`src/rtl/ps2_cmd_sequencer_if.sv`:
```
// Byte-level link between the command sequencer and the PS/2 controller.
interface ps2_cmd_sequencer_if;
    logic [7:0] the_command;
    logic       send_command;
    logic [7:0] rx_data;
    logic       rx_en;
    logic       cmd_sent;
    logic       cmd_timeout;

    // Sequencer side: issues commands, observes controller status and received bytes
    modport master (
        output the_command, send_command,
        input  rx_data, rx_en, cmd_sent, cmd_timeout
    );

    // Controller side
    modport slave (
        input  the_command, send_command,
        output rx_data, rx_en, cmd_sent, cmd_timeout
    );
endinterface

```
`src/rtl/ps2_cmd_sequencer.sv`:
```
// Host-to-keyboard command sequencer: arbitrates keyboard init and LED update,
// handles ACK/resend/timeout and strips consumed response bytes from the scan stream.
module ps2_cmd_sequencer #(
    parameter int unsigned ACK_TIMEOUT = 1_000_000,
    parameter int unsigned BAT_TIMEOUT = 50_000_000,
    parameter int unsigned MAX_RETRY   = 3
) (
    input  logic                       clock,
    input  logic                       reset,
    input  logic                       init_req,
    input  logic                       led_req,
    input  logic [2:0]                 led_val,
    ps2_cmd_sequencer_if.master        ps2,
    output logic                       busy,
    output logic                       init_done,
    output logic                       led_done,
    output logic                       err,
    output logic [1:0]                 err_code,
    output logic [7:0]                 kb_data,
    output logic                       kb_valid
);

    localparam logic [7:0] CMD_RESET    = 8'hFF;
    localparam logic [7:0] CMD_LED      = 8'hED;
    localparam logic [7:0] RSP_ACK      = 8'hFA;
    localparam logic [7:0] RSP_RESEND   = 8'hFE;
    localparam logic [7:0] RSP_BAT_OK   = 8'hAA;
    localparam logic [7:0] RSP_BAT_FAIL = 8'hFC;

    localparam int unsigned T_MAX = (ACK_TIMEOUT > BAT_TIMEOUT) ? ACK_TIMEOUT : BAT_TIMEOUT;
    localparam int unsigned TW    = (T_MAX > 1) ? $clog2(T_MAX) : 1;
    localparam int unsigned RW    = (MAX_RETRY > 0) ? $clog2(MAX_RETRY + 1) : 1;

    localparam logic [TW-1:0] ACK_LAST   = TW'(ACK_TIMEOUT - 1);
    localparam logic [TW-1:0] BAT_LAST   = TW'(BAT_TIMEOUT - 1);
    localparam logic [RW-1:0] RETRY_LAST = RW'(MAX_RETRY);

    typedef enum logic [2:0] {
        S_IDLE,
        S_SEND,
        S_ACK_WAIT,
        S_RETRY,
        S_GAP,
        S_BAT_WAIT
    } state_t;

    state_t         state;
    logic           init_pend;
    logic           led_pend;
    logic [2:0]     led_latch;
    logic           op_led;
    logic           stage;
    logic [RW-1:0]  retry;
    logic [TW-1:0]  timer;
    logic [7:0]     cmd_q;
    logic           send_q;
    logic           consumed;

    assign ps2.the_command  = cmd_q;
    assign ps2.send_command = send_q;

    // Response bytes that belong to the command protocol and must not reach the decoders
    always_comb begin
        consumed = 1'b0;
        if (ps2.rx_en) begin
            if (state == S_ACK_WAIT)
                consumed = (ps2.rx_data == RSP_ACK) || (ps2.rx_data == RSP_RESEND);
            else if (state == S_BAT_WAIT)
                consumed = (ps2.rx_data == RSP_BAT_OK) || (ps2.rx_data == RSP_BAT_FAIL);
        end
    end

    // Sequencer FSM with registered outputs, request latching and scan-code forwarding
    always_ff @(posedge clock or negedge reset) begin
        if (!reset) begin
            state     <= S_IDLE;
            init_pend <= 1'b0;
            led_pend  <= 1'b0;
            led_latch <= 3'b000;
            op_led    <= 1'b0;
            stage     <= 1'b0;
            retry     <= '0;
            timer     <= '0;
            cmd_q     <= 8'h00;
            send_q    <= 1'b0;
            busy      <= 1'b0;
            init_done <= 1'b0;
            led_done  <= 1'b0;
            err       <= 1'b0;
            err_code  <= 2'd0;
            kb_data   <= 8'h00;
            kb_valid  <= 1'b0;
        end else begin
            init_done <= 1'b0;
            led_done  <= 1'b0;
            err       <= 1'b0;
            kb_valid  <= 1'b0;

            if (init_req)
                init_pend <= 1'b1;
            if (led_req) begin
                led_pend  <= 1'b1;
                led_latch <= led_val;
            end

            if (ps2.rx_en && !consumed) begin
                kb_data  <= ps2.rx_data;
                kb_valid <= 1'b1;
            end

            case (state)
                S_IDLE: begin
                    if (init_pend) begin
                        op_led    <= 1'b0;
                        cmd_q     <= CMD_RESET;
                        init_pend <= init_req;
                        retry     <= '0;
                        send_q    <= 1'b1;
                        busy      <= 1'b1;
                        state     <= S_SEND;
                    end else if (led_pend) begin
                        op_led    <= 1'b1;
                        stage     <= 1'b0;
                        cmd_q     <= CMD_LED;
                        led_pend  <= led_req;
                        retry     <= '0;
                        send_q    <= 1'b1;
                        busy      <= 1'b1;
                        state     <= S_SEND;
                    end
                end

                S_SEND: begin
                    if (ps2.cmd_timeout) begin
                        send_q <= 1'b0;
                        state  <= S_RETRY;
                    end else if (ps2.cmd_sent) begin
                        send_q <= 1'b0;
                        timer  <= '0;
                        state  <= S_ACK_WAIT;
                    end
                end

                S_ACK_WAIT: begin
                    // Timer saturates so a byte arriving on the last cycle only delays the timeout
                    if (timer != ACK_LAST)
                        timer <= timer + TW'(1);
                    if (ps2.rx_en && ps2.rx_data == RSP_ACK) begin
                        if (!op_led) begin
                            timer <= '0;
                            state <= S_BAT_WAIT;
                        end else if (!stage) begin
                            stage <= 1'b1;
                            cmd_q <= {5'b00000, led_latch};
                            retry <= '0;
                            state <= S_GAP;
                        end else begin
                            led_done <= 1'b1;
                            busy     <= 1'b0;
                            retry    <= '0;
                            state    <= S_IDLE;
                        end
                    end else if (ps2.rx_en && ps2.rx_data == RSP_RESEND) begin
                        state <= S_RETRY;
                    end else if (!ps2.rx_en && timer == ACK_LAST) begin
                        state <= S_RETRY;
                    end
                end

                S_RETRY: begin
                    if (retry == RETRY_LAST) begin
                        err      <= 1'b1;
                        err_code <= 2'd1;
                        busy     <= 1'b0;
                        retry    <= '0;
                        state    <= S_IDLE;
                    end else begin
                        retry <= retry + RW'(1);
                        state <= S_GAP;
                    end
                end

                S_GAP: begin
                    send_q <= 1'b1;
                    state  <= S_SEND;
                end

                S_BAT_WAIT: begin
                    if (timer != BAT_LAST)
                        timer <= timer + TW'(1);
                    if (ps2.rx_en && ps2.rx_data == RSP_BAT_OK) begin
                        init_done <= 1'b1;
                        busy      <= 1'b0;
                        retry     <= '0;
                        state     <= S_IDLE;
                    end else if (ps2.rx_en && ps2.rx_data == RSP_BAT_FAIL) begin
                        err      <= 1'b1;
                        err_code <= 2'd2;
                        busy     <= 1'b0;
                        retry    <= '0;
                        state    <= S_IDLE;
                    end else if (timer == BAT_LAST) begin
                        err      <= 1'b1;
                        err_code <= 2'd3;
                        busy     <= 1'b0;
                        retry    <= '0;
                        state    <= S_IDLE;
                    end
                end

                default: begin
                    send_q <= 1'b0;
                    busy   <= 1'b0;
                    state  <= S_IDLE;
                end
            endcase
        end
    end

endmodule

```
`src/flat_wrapper.sv`:
```
// flat-port wrapper written by rule: the top's interface ports become plain ports
module ps2_cmd_sequencer_flat 
#(
    parameter int unsigned ACK_TIMEOUT = 1_000_000,
    parameter int unsigned BAT_TIMEOUT = 50_000_000,
    parameter int unsigned MAX_RETRY   = 3
)
  (clock, reset, init_req, led_req, led_val, busy, init_done, led_done, err, err_code, kb_data, kb_valid, ps2_the_command, ps2_send_command, ps2_rx_data, ps2_rx_en, ps2_cmd_sent, ps2_cmd_timeout);
  ps2_cmd_sequencer_if ps2_i ();
  input  logic clock;
  input  logic reset;
  input  logic init_req;
  input  logic led_req;
  input  logic [2:0] led_val;
  output logic busy;
  output logic init_done;
  output logic led_done;
  output logic err;
  output logic [1:0] err_code;
  output logic [7:0] kb_data;
  output logic kb_valid;
  output wire logic [$bits(ps2_i.the_command)-1:0] ps2_the_command;
  output wire logic [$bits(ps2_i.send_command)-1:0] ps2_send_command;
  input wire logic [$bits(ps2_i.rx_data)-1:0] ps2_rx_data;
  input wire logic [$bits(ps2_i.rx_en)-1:0] ps2_rx_en;
  input wire logic [$bits(ps2_i.cmd_sent)-1:0] ps2_cmd_sent;
  input wire logic [$bits(ps2_i.cmd_timeout)-1:0] ps2_cmd_timeout;
  assign ps2_the_command = ps2_i.the_command;
  assign ps2_send_command = ps2_i.send_command;
  assign ps2_i.rx_data = ps2_rx_data;
  assign ps2_i.rx_en = ps2_rx_en;
  assign ps2_i.cmd_sent = ps2_cmd_sent;
  assign ps2_i.cmd_timeout = ps2_cmd_timeout;
  ps2_cmd_sequencer #(.ACK_TIMEOUT(ACK_TIMEOUT), .BAT_TIMEOUT(BAT_TIMEOUT), .MAX_RETRY(MAX_RETRY)) u_core (.clock(clock), .reset(reset), .init_req(init_req), .led_req(led_req), .led_val(led_val), .ps2(ps2_i), .busy(busy), .init_done(init_done), .led_done(led_done), .err(err), .err_code(err_code), .kb_data(kb_data), .kb_valid(kb_valid));
endmodule
```
`config.mk`:
```
export PLATFORM = ihp-sg13g2
export DESIGN_NAME = ps2_cmd_sequencer_flat
export DESIGN_NICKNAME = d
export VERILOG_FILES = /design/src/rtl/ps2_cmd_sequencer_if.sv /design/src/rtl/ps2_cmd_sequencer.sv /design/src/flat_wrapper.sv
export SDC_FILE = /design/constraint.sdc
export NUM_CORES = 1
export LEC_CHECK = 0
export ABC_AREA = 1
export BUFFER_PORTS_ARGS = -buffer_cell sg13g2_buf_4
export CORE_MARGIN = 25
export CORE_UTILIZATION = 50
export CTS_BUF_LIST = sg13g2_buf_8 sg13g2_buf_16
export DETAILED_ROUTE_END_ITERATION = 8
export PLACE_DENSITY_LB_ADDON = 0.2
export SYNTH_ARGS = -nofsm -noshare
export SYNTH_HDL_FRONTEND = slang
export SYNTH_SLANG_ARGS = --single-unit
export TNS_END_PERCENT = 30
```
`constraint.sdc`:
```
create_clock -name clock -period 1.6 [get_ports clock]
set_input_delay 0.16 -clock clock [delete_from_list [all_inputs] [get_ports clock]]
set_output_delay 0.16 -clock clock [all_outputs]
set_load 0.02 [all_outputs]
```
==> results.sh, run 1 <==
export IMPL_status="finished, violations left"
export IMPL_violations="fanout limit"
export IMPL_io_pins=42
export IMPL_cts_buffer_depth=2
export IMPL_drv_cap=0
export IMPL_ys_flop_type="dfrbpq_1"
export IMPL_cts_sinks=59
export IMPL_crit_arrival_ps=1720
export IMPL_powerDensity_mw_per_mm2=829.4
export IMPL_core_sq_mm=0.01053
export IMPL_syn_instance_count=357
export IMPL_peakVddDrop_mv=7.388
export IMPL_grt_overflow=0
export IMPL_cp_cell_sequence="nand2_2, nor3_2, nand4_1, nor3_2, nand3_1, nor4_2, nand3_1, nand2_1, nor2b_2"
export IMPL_critPathBufInv=0
export IMPL_grt_busiest_layer="Metal2"
export IMPL_critPathSlowestCell="nor4_2"
export IMPL_synth_fp_nets=375
export IMPL_grt_max_degree=17
export IMPL_hp_class="in2reg"
export IMPL_internal_power_mw=4.365
export IMPL_wl_um=9894
export IMPL_grt_pass1_wl_um=16080
export IMPL_rows=27
export IMPL_synth_seq_cells=59
export IMPL_cts_tree="done"
export IMPL_route_detailed_drc=0
export IMPL_grt_util_metal2_pct=15.91
export IMPL_grt_use_metal4_pct=0
export IMPL_die_h_um=153.8
export IMPL_dr_pass1_iters=4
export IMPL_comb_power_share_pct=21.3
export IMPL_dr_total_vias=2624
export IMPL_die_w_um=153.8
export IMPL_power_frac_clock_pct=35.6
export IMPL_ys_seq_area_share_pct=53.64
export IMPL_switchingPower_mw=1.407
export IMPL_critPathKind="reg2reg"
export IMPL_metal3_usage_pct=9.036
export IMPL_nets=461
export IMPL_drv_fanout=1
export IMPL_clock_skew_ps=12.51
export IMPL_worstSetupEndpointType="flop"
export IMPL_setup_viol=0
export IMPL_dieArea_sq_mm=0.02366
export IMPL_yosys_warnings=1
export IMPL_worst_setup_path_start_kind="flop"
export IMPL_p_total_mw=5.772
export IMPL_synth_area_sq_mm=0.005389
export IMPL_drt_iter0_drc=132
export IMPL_fmax_ghz=0.6469
export IMPL_hold_violations=0
export IMPL_synth_distinct_cells=29
export IMPL_drive_gt1_share_pct=17.71
export IMPL_area_growth_pct=29.16
export IMPL_tightest_slew_ps=225.1
export IMPL_syn_area_per_cell_sq_um=15.09
export IMPL_p_sw_share_pct=24.38
export IMPL_p_leak_nw=274.8
export IMPL_post_route_worst_setup_slack_ps=54.06
export IMPL_place_hpwl_um=7695
export IMPL_place_ws_ps=78.77
export IMPL_rsz0062_at_grt="true"
export IMPL_cts_hold_buf=0
export IMPL_relSlewSlack_pct=91.02
export IMPL_worst_ep_required_time_ps=1770
export IMPL_gp_congestion=0.5188
export IMPL_cpLargestDelayFamily="simple AND/OR/NAND/NOR gates"
export IMPL_finalCritPeriodShare_pct=96.62
export IMPL_taps=0
export IMPL_rrSetupSlack_ps=50
export IMPL_drv_slew=0
export IMPL_ant_nets=0
export IMPL_h_tree_depth=4
export IMPL_critPathMaxFanout=5
export IMPL_period_minus_slack_ps=1546
export IMPL_slowest_delay_ps=250
export IMPL_wl_per_cell_um=22.18
export IMPL_cts_buffers=17
export IMPL_path_clk_slew_ps=30
export IMPL_clk_latency_ps=290
export IMPL_cts_root_buf="buf_8"
export IMPL_start_util_pct=51.16
export IMPL_power_share_sequential_pct=43.1
export IMPL_via_per_inst=5.883
export IMPL_grt_pass1_vias=2622
export IMPL_grtUsageTotal_pct=6.039
export IMPL_port_buffers=41
export IMPL_antenna_found_initial=0
export IMPL_antenna_cells=0
[cells in the final DEF (no fill, tap or decap)]
cell type | synthesis | final
o21ai_1 | 23 | 23
nor2_2 | 6 | 6
and3_1 | 3 | 3
dfrbpq_1 | 59 | 56
nor2_1 | 49 | 49
nand3_1 | 8 | 8
buf_4 | 0 | 41
buf_8 | 0 | 1
xnor2_1 | 2 | 2
nor3_1 | 23 | 22
nand4_1 | 4 | 4
nand2_1 | 40 | 40
nor2b_1 | 2 | 2
nor4_1 | 5 | 5
nand3b_1 | 1 | 1
a21oi_1 | 27 | 27
dfrbpq_2 | 0 | 3
and2_1 | 7 | 7
inv_4 | 1 | 1
nand2_2 | 4 | 4
a221oi_1 | 1 | 1
inv_1 | 59 | 64
a22oi_1 | 2 | 2
nand2b_1 | 7 | 7
nor3_2 | 2 | 3
buf_16 | 0 | 16
nor2b_2 | 2 | 2
nor4_2 | 2 | 2
xor2_1 | 1 | 1
a21o_1 | 8 | 8
buf_1 | 5 | 32
mux2_1 | 3 | 3
[registers in the layout, indices dropped and copies added (netlist names)]
| register | cells |
|---|---|
| u_core.timer | 26 |
| u_core.kb_data | 8 |
| u_core.ps2.the_command | 5 |
| u_core.led_latch | 3 |
| u_core.state | 3 |
| u_core.err_code | 2 |
| u_core.retry | 2 |
| u_core.busy | 1 |
| u_core.err | 1 |
| u_core.init_done | 1 |
| u_core.init_pend | 1 |
| u_core.kb_valid | 1 |
| u_core.led_done | 1 |
| u_core.led_pend | 1 |
| u_core.op_led | 1 |
| u_core.ps2.send_command | 1 |
| u_core.stage | 1 |
[routing by layer]
metal / vias to the layer above / share of wire [%] / routed length (um)
Metal1: 1381 / - / -
Metal2: 1175 / 54 / 5387
Metal3: 66 / 42 / 4146
Metal4: 2 / 3.4 / 336
Metal5: - / 0.24 / 24
[power by group through the flow]
stage | Combinational, mW | Clock (mW) | Sequential [mW]
2_1_floorplan | 0.709 | 0 | 2.54
3_3_place_gp | 1.19 | 0 | 2.50
3_5_place_dp | 1.22 | 0 | 2.50
4_1_cts | 1.23 | 2.08 | 2.49
5_1_grt | 1.38 | 2.15 | 2.51
6_report | 1.23 | 2.05 | 2.49
[worst paths after layout]
| kind | start | endpoint | cells past startpoint |
|---|---|---|---|
| hold / removal | init_req | u_core.init_pend | 2 |
| setup reg to reg | u_core.timer[0] | u_core.timer[25] | 9 |
| setup / recovery | u_core.timer[0] | u_core.timer[25] | 9 |
| hold reg to reg | u_core.kb_data[3] | u_core.kb_data[3] | 2 |
| max in group asynchronous | reset | u_core.kb_data[0] | 3 |
| min in group asynchronous | reset | u_core.timer[17] | 1 |
[metrics by stage]
step	TNS, ps	util [%]	cells	instance area (sq um)	hold slack (ps)
after floorplan	0	-	357	5389	240.9
after global placement	0	58.17	418	6127	283.6
after detailed placement	0	58.17	418	6127	287.2
after CTS	0	65.55	440	6904	15.94
after global routing	-234.2	66.08	446	6960	6.387
final	0	66.08	446	6960	27.44
[cells in the mapped netlist (2+ instances only)]
library cell | instances | area share (%)
dfrbpq_1 | 59 | 54
inv_1 | 59 | 6.0
nor2_1 | 49 | 6.6
nand2_1 | 40 | 5.4
a21oi_1 | 27 | 4.5
nor3_1 | 23 | 3.9
o21ai_1 | 23 | 3.9
a21o_1 | 8 | 1.9
nand3_1 | 8 | 1.3
and2_1 | 7 | 1.2
nand2b_1 | 7 | 1.2
nor2_2 | 6 | 1.2
buf_1 | 5 | 0.67
nor4_1 | 5 | 1.0
nand2_2 | 4 | 0.81
nand4_1 | 4 | 0.81
and3_1 | 3 | 0.71
mux2_1 | 3 | 1.0
a22oi_1 | 2 | 0.40
nor2b_1 | 2 | 0.34
nor2b_2 | 2 | 0.47
nor3_2 | 2 | 0.61
nor4_2 | 2 | 0.81
xnor2_1 | 2 | 0.54
[area by class of cell]
| type | instances | area, sq um |
|---|---|---|
| Clock buffer | 17 | 749.3 |
| Clock inverter | 5 | 27.22 |
| Fill cell | 519 | 3573 |
| Inverter | 60 | 332.0 |
| Multi-Input combinational cell | 232 | 2128 |
| Sequential cell | 59 | 2896 |
| Timing Repair Buffer | 73 | 827.4 |
[timing repair]
item / CTS / global route
endpoints found under the setup margin: 0 / 9
resized for setup: 0 / 4
setup buffers: 0 / 6
[cell families (layout without fill, tap and decap cells)]
logic type / after synthesis / in the layout / share of synthesized area (%)
and+or+nand+nor: 165 / 165 / 26.57
buffers and inverters: 66 / 155 / 7.003
AOI/OAI and AO/OA: 61 / 61 / 10.98
DFF: 59 / 59 / 53.64
xor gates and xnor gates: 3 / 3 / 0.8081
muxes: 3 / 3 / 1.010
(Power assumes the default switching activity.)
==> run 2, diff against run 1 <==
Settings changed: CORE_UTILIZATION 50 to 40.
==> run 2 against run 1 <==
  * The flow still finishes with violations (fanout limit)
  * Routed wire length rose by 0.14%
  * Non-clock buffer count rose by 3
  * Cell count rose by 0.67%
  * Maximum frequency is 6.8% higher
  * Sequential cell count did not move
  * First-iteration DRC count rose by 19%
  * Register-to-register slack improved by 99 ps
  * Power is 0.21% higher
  * Sequential share of layout area is 0.24 points lower
  * Worst setup slack better by 99 ps
  * Hold slack improved by 9.9 ps
  * Critical path type unchanged
==> results.sh, run 2 (same netlist as run 1, synthesis figures left out) <==
export IMPL_slowest_delay_ps=200
export IMPL_cts_buffers=17
export IMPL_rrSetupSlack_ps=150
export IMPL_post_place_cells=423
export IMPL_r2r_end="u_core.timer[14]"
export IMPL_top_register="u_core.timer"
export IMPL_place_hpwl_um=7874
export IMPL_worst_setup_path_start_kind="flop"
export IMPL_dieArea_sq_mm=0.02758
export IMPL_finalCritPeriodShare_pct=90.44
export IMPL_gp_congestion=0.4837
export IMPL_tightest_slew_ps=231.0
export IMPL_peakVddDrop_mv=10.88
export IMPL_cts_buffer_depth=2
export IMPL_largest_reg_flops=26
export IMPL_clk_latency_ps=290
export IMPL_place_ws_ps=59.14
export IMPL_stdcell_count=449
export IMPL_p_leak_nw=426.6
export IMPL_grt_pass1_vias=2581
export IMPL_setup_viol=0
export IMPL_status="finished, violations left"
export IMPL_fmax_ghz=0.6911
export IMPL_r2r_start="u_core.timer[1]"
export IMPL_dr_total_vias=2510
export IMPL_drv_fanout=1
export IMPL_grtUsageTotal_pct=5.074
export IMPL_hold_violations=0
export IMPL_drv_slew=0
export IMPL_nets=464
export IMPL_rsz0062_at_grt="true"
export IMPL_fin_area_sq_mm=0.006991
export IMPL_violations="fanout limit"
export IMPL_relSlewSlack_pct=90.79
export IMPL_cp_cell_sequence="nand2_2, nor3_2, nand4_1, buf_1, inv_1, nand3_1, nand2_2, buf_1, nor2_2, inv_2, nand2b_1, o21ai_1"
export IMPL_via_per_inst=5.590
export IMPL_crit_path_start="u_core.timer[1]"
export IMPL_hp_class="in2reg"
export IMPL_critPathKind="reg2reg"
export IMPL_rows=30
export IMPL_layout_cells_most_common="inv_1"
export IMPL_drv_cap=0
export IMPL_period_minus_slack_ps=1447
export IMPL_antenna_found_initial=0
export IMPL_die_w_um=166.1
export IMPL_cts_sinks=59
export IMPL_core_sq_mm=0.01306
export IMPL_whs_path_depth=2
export IMPL_worstSetupEndpointType="flop"
export IMPL_endpoint="u_core.timer[14]"
export IMPL_dr_pass1_iters=4
export IMPL_worst_ep_required_time_ps=1740
export IMPL_wl_per_cell_um=22.07
export IMPL_area_growth_pct=29.73
export IMPL_wl_um=9908
export IMPL_post_route_worst_setup_slack_ps=153.0
export IMPL_p_total_mw=5.785
export IMPL_path_depth=12
export IMPL_fill_cells=731
export IMPL_start_util_pct=41.25
export IMPL_hold_ws_ps=37.38
export IMPL_ant_nets=0
export IMPL_cts_root_buf="buf_8"
export IMPL_route_detailed_drc=0
export IMPL_taps=0
export IMPL_finalSetupTns_ps=0
export IMPL_io_pins=42
export IMPL_finish_utilization_pct=53.51
export IMPL_grt_overflow=0
export IMPL_cpLargestDelayFamily="simple AND/OR/NAND/NOR gates"
export IMPL_multi_input_area_sq_mm=0.002128
export IMPL_crit_arrival_ps=1590
export IMPL_port_buffers=41
export IMPL_grt_pass1_wl_um=15900
export IMPL_antenna_cells=0
export IMPL_place_area_sq_mm=0.006164
export IMPL_die_h_um=166.1
export IMPL_drive_gt1_share_pct=17.82
export IMPL_drt_iter0_drc=157
export IMPL_path_clk_slew_ps=30
export IMPL_clock_skew_ps=11.44
export IMPL_critPathSlowestCell="dfrbpq_1"
export IMPL_layout_common_cells="inv_1, dfrbpq_1, nor2_1"
export IMPL_cts_tree="done"
export IMPL_grt_max_degree=17
export IMPL_powerDensity_mw_per_mm2=827.5
export IMPL_seq_area_sq_mm=0.002892
export IMPL_r2r_cells=12
export IMPL_critPathBufInv=4
export IMPL_h_tree_depth=4
export IMPL_critPathMaxFanout=6
-- run 2: worst min path at each step --
stage                                          from                        end  slack [ps]
final                                      init_req           u_core.init_pend          40
after global routing                       init_req           u_core.init_pend          20
after CTS                                 ps2_rx_en           u_core.init_done          10
after detailed placement  u_core.ps2.the_command[2]  u_core.ps2.the_command[2]         290
after global placement    u_core.ps2.the_command[2]  u_core.ps2.the_command[2]         280
after floorplan                             led_req        u_core.led_latch[0]         240
-- run 2: worst register-to-register path, stage delays in order (launching register included) --
cell and delay (ps):
dfrbpq_1 200, nand2_2 90, nor3_2 100, nand4_1 150, buf_1 120, inv_1 50
nand3_1 80, nand2_2 90, buf_1 90, nor2_2 50, inv_2 60, nand2b_1 90
o21ai_1 120
-- run 2: routing by layer --
metal	vias up	wire [um]	global-route usage, %
Metal5	-	27	0
Metal4	4	257	0
Metal3	46	4453	8.272
Metal2	1069	5170	12.48
Metal1	1391	-	-
-- run 2: cell type report --
| type | count | share of cell area [%] |
|---|---|---|
| clock inverter | 5 | 0.3893 |
| timing repair buffer | 76 | 12.30 |
| inverter | 60 | 4.776 |
| clock buffer | 17 | 10.72 |
| multi-input combinational | 232 | 30.44 |
| sequential | 59 | 41.37 |
-- run 2: repair_timing --
action                     CTS  global route
resized for setup            0             5
hold buffers                 0             1
setup buffers                0             3
setup endpoints to repair    0             5
hold endpoints to repair     0             1
-- run 2: power breakdown --
part / switching [mW] / internal (mW) / total [mW]
sequential: 0.116 / 2.37 / 2.48
clock: 0.545 / 1.50 / 2.05
combinational: 0.741 / 0.515 / 1.26
total: 1.40 / 4.38 / 5.78
==> run 3, diff against run 2 <==
Settings changed: CELL_PAD_IN_SITES_DETAIL_PLACEMENT set to 1, CELL_PAD_IN_SITES_GLOBAL_PLACEMENT set to 1.
==> run 3 against run 2 <==
  * The flow still finishes with violations (fanout limit)
  * Hold slack got worse by 8.4 ps
  * Non-clock buffer count grew 15
  * Routed wire length increased by 17%
  * Critical path depth is 1 lower
  * Largest power group unchanged
  * Power rose by 2.5%
  * Core utilization grew 1.1 points
  * Highest routed layer is now Metal4
  * Global-route usage rose by 0.76 points
  * Maximum frequency shrank 7.3%
==> results.sh, run 3 (same netlist as run 1, synthesis figures left out) <==
export IMPL_cts_buffers=17
export IMPL_tightest_slew_ps=232.5
export IMPL_grt_overflow=0
export IMPL_crit_arrival_ps=1730
export IMPL_start_util_pct=41.25
export IMPL_status="finished, violations left"
export IMPL_peakVddDrop_mv=10.07
export IMPL_rows=30
export IMPL_antenna_found_initial=0
export IMPL_place_hpwl_um=8670
export IMPL_grt_pass1_wl_um=18400
export IMPL_layout_cells_most_common="inv_1"
export IMPL_gp_congestion=0.5026
export IMPL_grt_pass1_vias=2862
export IMPL_io_pins=42
export IMPL_violations="fanout limit"
export IMPL_comb_power_share_pct=23.3
export IMPL_whs_path_depth=2
export IMPL_largest_reg_flops=26
export IMPL_cts_sinks=59
export IMPL_dieArea_sq_mm=0.02758
export IMPL_relSlewSlack_pct=90.73
export IMPL_grtUsageTotal_pct=5.834
export IMPL_drv_fanout=1
export IMPL_layout_common_cells="inv_1, dfrbpq_1, nor2_1, buf_1, buf_4"
export IMPL_finish_utilization_pct=54.58
export IMPL_drv_cap=0
export IMPL_die_w_um=166.1
export IMPL_r2r_end="u_core.timer[24]"
export IMPL_nets=479
export IMPL_stdcell_count=464
export IMPL_cpLargestDelayFamily="simple AND/OR/NAND/NOR gates"
export IMPL_wl_per_cell_um=25.07
export IMPL_top_register="u_core.timer"
export IMPL_core_sq_mm=0.01306
export IMPL_slowest_delay_ps=190
export IMPL_ant_nets=0
export IMPL_fmax_ghz=0.6403
export IMPL_switchingPower_mw=1.503
export IMPL_r2r_start="u_core.timer[0]"
export IMPL_hp_class="in2reg"
export IMPL_worstSetupEndpointType="flop"
export IMPL_fin_area_sq_mm=0.007131
export IMPL_p_total_mw=5.930
export IMPL_clock_skew_ps=4.358
export IMPL_power_frac_clock_pct=34.8
export IMPL_place_ws_ps=33.41
export IMPL_antenna_cells=0
export IMPL_powerDensity_mw_per_mm2=831.6
export IMPL_critPathKind="reg2reg"
export IMPL_cp_cell_sequence="nand2_2, nor3_2, nand4_1, nor3_2, nand3_1, buf_2, nor4_2, nand3_1, buf_1, nand2_1, a21oi_1"
export IMPL_area_growth_pct=32.32
export IMPL_via_per_inst=5.808
export IMPL_rsz0062_at_grt="true"
export IMPL_post_place_cells=421
export IMPL_internal_power_mw=4.427
export IMPL_worst_setup_path_start_kind="flop"
export IMPL_holdPathEnd="u_core.init_pend"
export IMPL_critPathBufInv=2
export IMPL_cts_tree="done"
export IMPL_period_minus_slack_ps=1562
export IMPL_holdCritStartpoint="init_req"
export IMPL_worst_ep_required_time_ps=1770
export IMPL_p_leak_nw=373.9
export IMPL_place_area_sq_mm=0.006153
export IMPL_wl_um=11630
export IMPL_rrSetupSlack_ps=40
export IMPL_dr_pass1_iters=4
export IMPL_clk_latency_ps=290
export IMPL_dr_total_vias=2695
export IMPL_drive_gt1_share_pct=20.47
export IMPL_taps=0
export IMPL_critPathSlowestCell="dfrbpq_1"
export IMPL_grt_max_degree=17
export IMPL_fill_cells=883
export IMPL_cts_buffer_depth=2
export IMPL_path_clk_slew_ps=30
export IMPL_port_buffers=41
export IMPL_die_h_um=166.1
export IMPL_power_share_sequential_pct=41.9
export IMPL_post_route_worst_setup_slack_ps=38.21
export IMPL_p_sw_share_pct=25.34
export IMPL_drt_iter0_drc=129
export IMPL_route_detailed_drc=0
export IMPL_drv_slew=0
export IMPL_setup_viol=0
export IMPL_r2r_cells=11
export IMPL_h_tree_depth=4
export IMPL_cts_root_buf="buf_8"
export IMPL_critPathMaxFanout=3
export IMPL_finalCritPeriodShare_pct=97.61
export IMPL_hold_violations=0
run 3: cell types whose count changed in the layout (fill, tap and decap cells not counted), sizes merged:
cell,change
buf,+16
dlygate4sd3,-1
run 3: repair_timing:
| item | 4_1_cts | 5_1_grt |
|---|---|---|
| setup endpoints to repair | 0 | 25 |
| hold buffers | 0 | 0 |
| resized for setup | 0 | 17 |
| setup buffers | 0 | 21 |
run 3: power by group through the flow:
stage                     clock (mW)  combinational (mW)  sequential, mW
final                           2.06                1.38            2.49
after global routing            2.17                1.56            2.51
after CTS                       2.09                1.29            2.49
after detailed placement           0                1.27            2.51
after global placement             0                1.24            2.50
after floorplan                    0               0.709            2.54
run 3: final cells by class:
type	instances	area, sq um	area share, %
flip-flops and latches	59	2894	40.59
multi-input cells	232	2150	30.15
repair buffers	91	967.1	13.56
clock buffers	17	749.3	10.51
inverters	60	342.9	4.809
clock inverters	5	27.22	0.3817
run 3: worst max-delay path by stage:
stage / slack [ps] / start / cells past startpoint / endpoint
2_1_floorplan: 190 / u_core.timer[0] / 9 / u_core.timer[25]
3_3_place_gp: 90 / u_core.state[0] / 12 / u_core.timer[17]
3_5_place_dp: 30 / u_core.state[0] / 11 / u_core.timer[22]
4_1_cts: 20 / u_core.state[0] / 11 / u_core.timer[22]
5_1_grt: -120 / u_core.timer[0] / 11 / u_core.timer[24]
6_report: 40 / u_core.timer[0] / 11 / u_core.timer[24]
run 3: layer usage:
| layer | wire (um) | global-route usage (%) | share of wire [%] | up-vias |
|---|---|---|---|---|
| Metal1 | - | - | - | 1415 |
| Metal2 | 6776 | 15.88 | 58 | 1239 |
| Metal3 | 4535 | 8.322 | 39 | 41 |
| Metal4 | 320 | 0 | 2.8 | 0 |
| Metal5 | 0 | 0 | 0 | - |
run 3: per-stage QoR:
step                      setup TNS, ps  hold WS (ps)
after floorplan                       0         240.9
after global placement                0         281.4
after detailed placement              0         290.6
after CTS                             0         16.30
after global routing              -1050         6.510
final                                 0         28.99
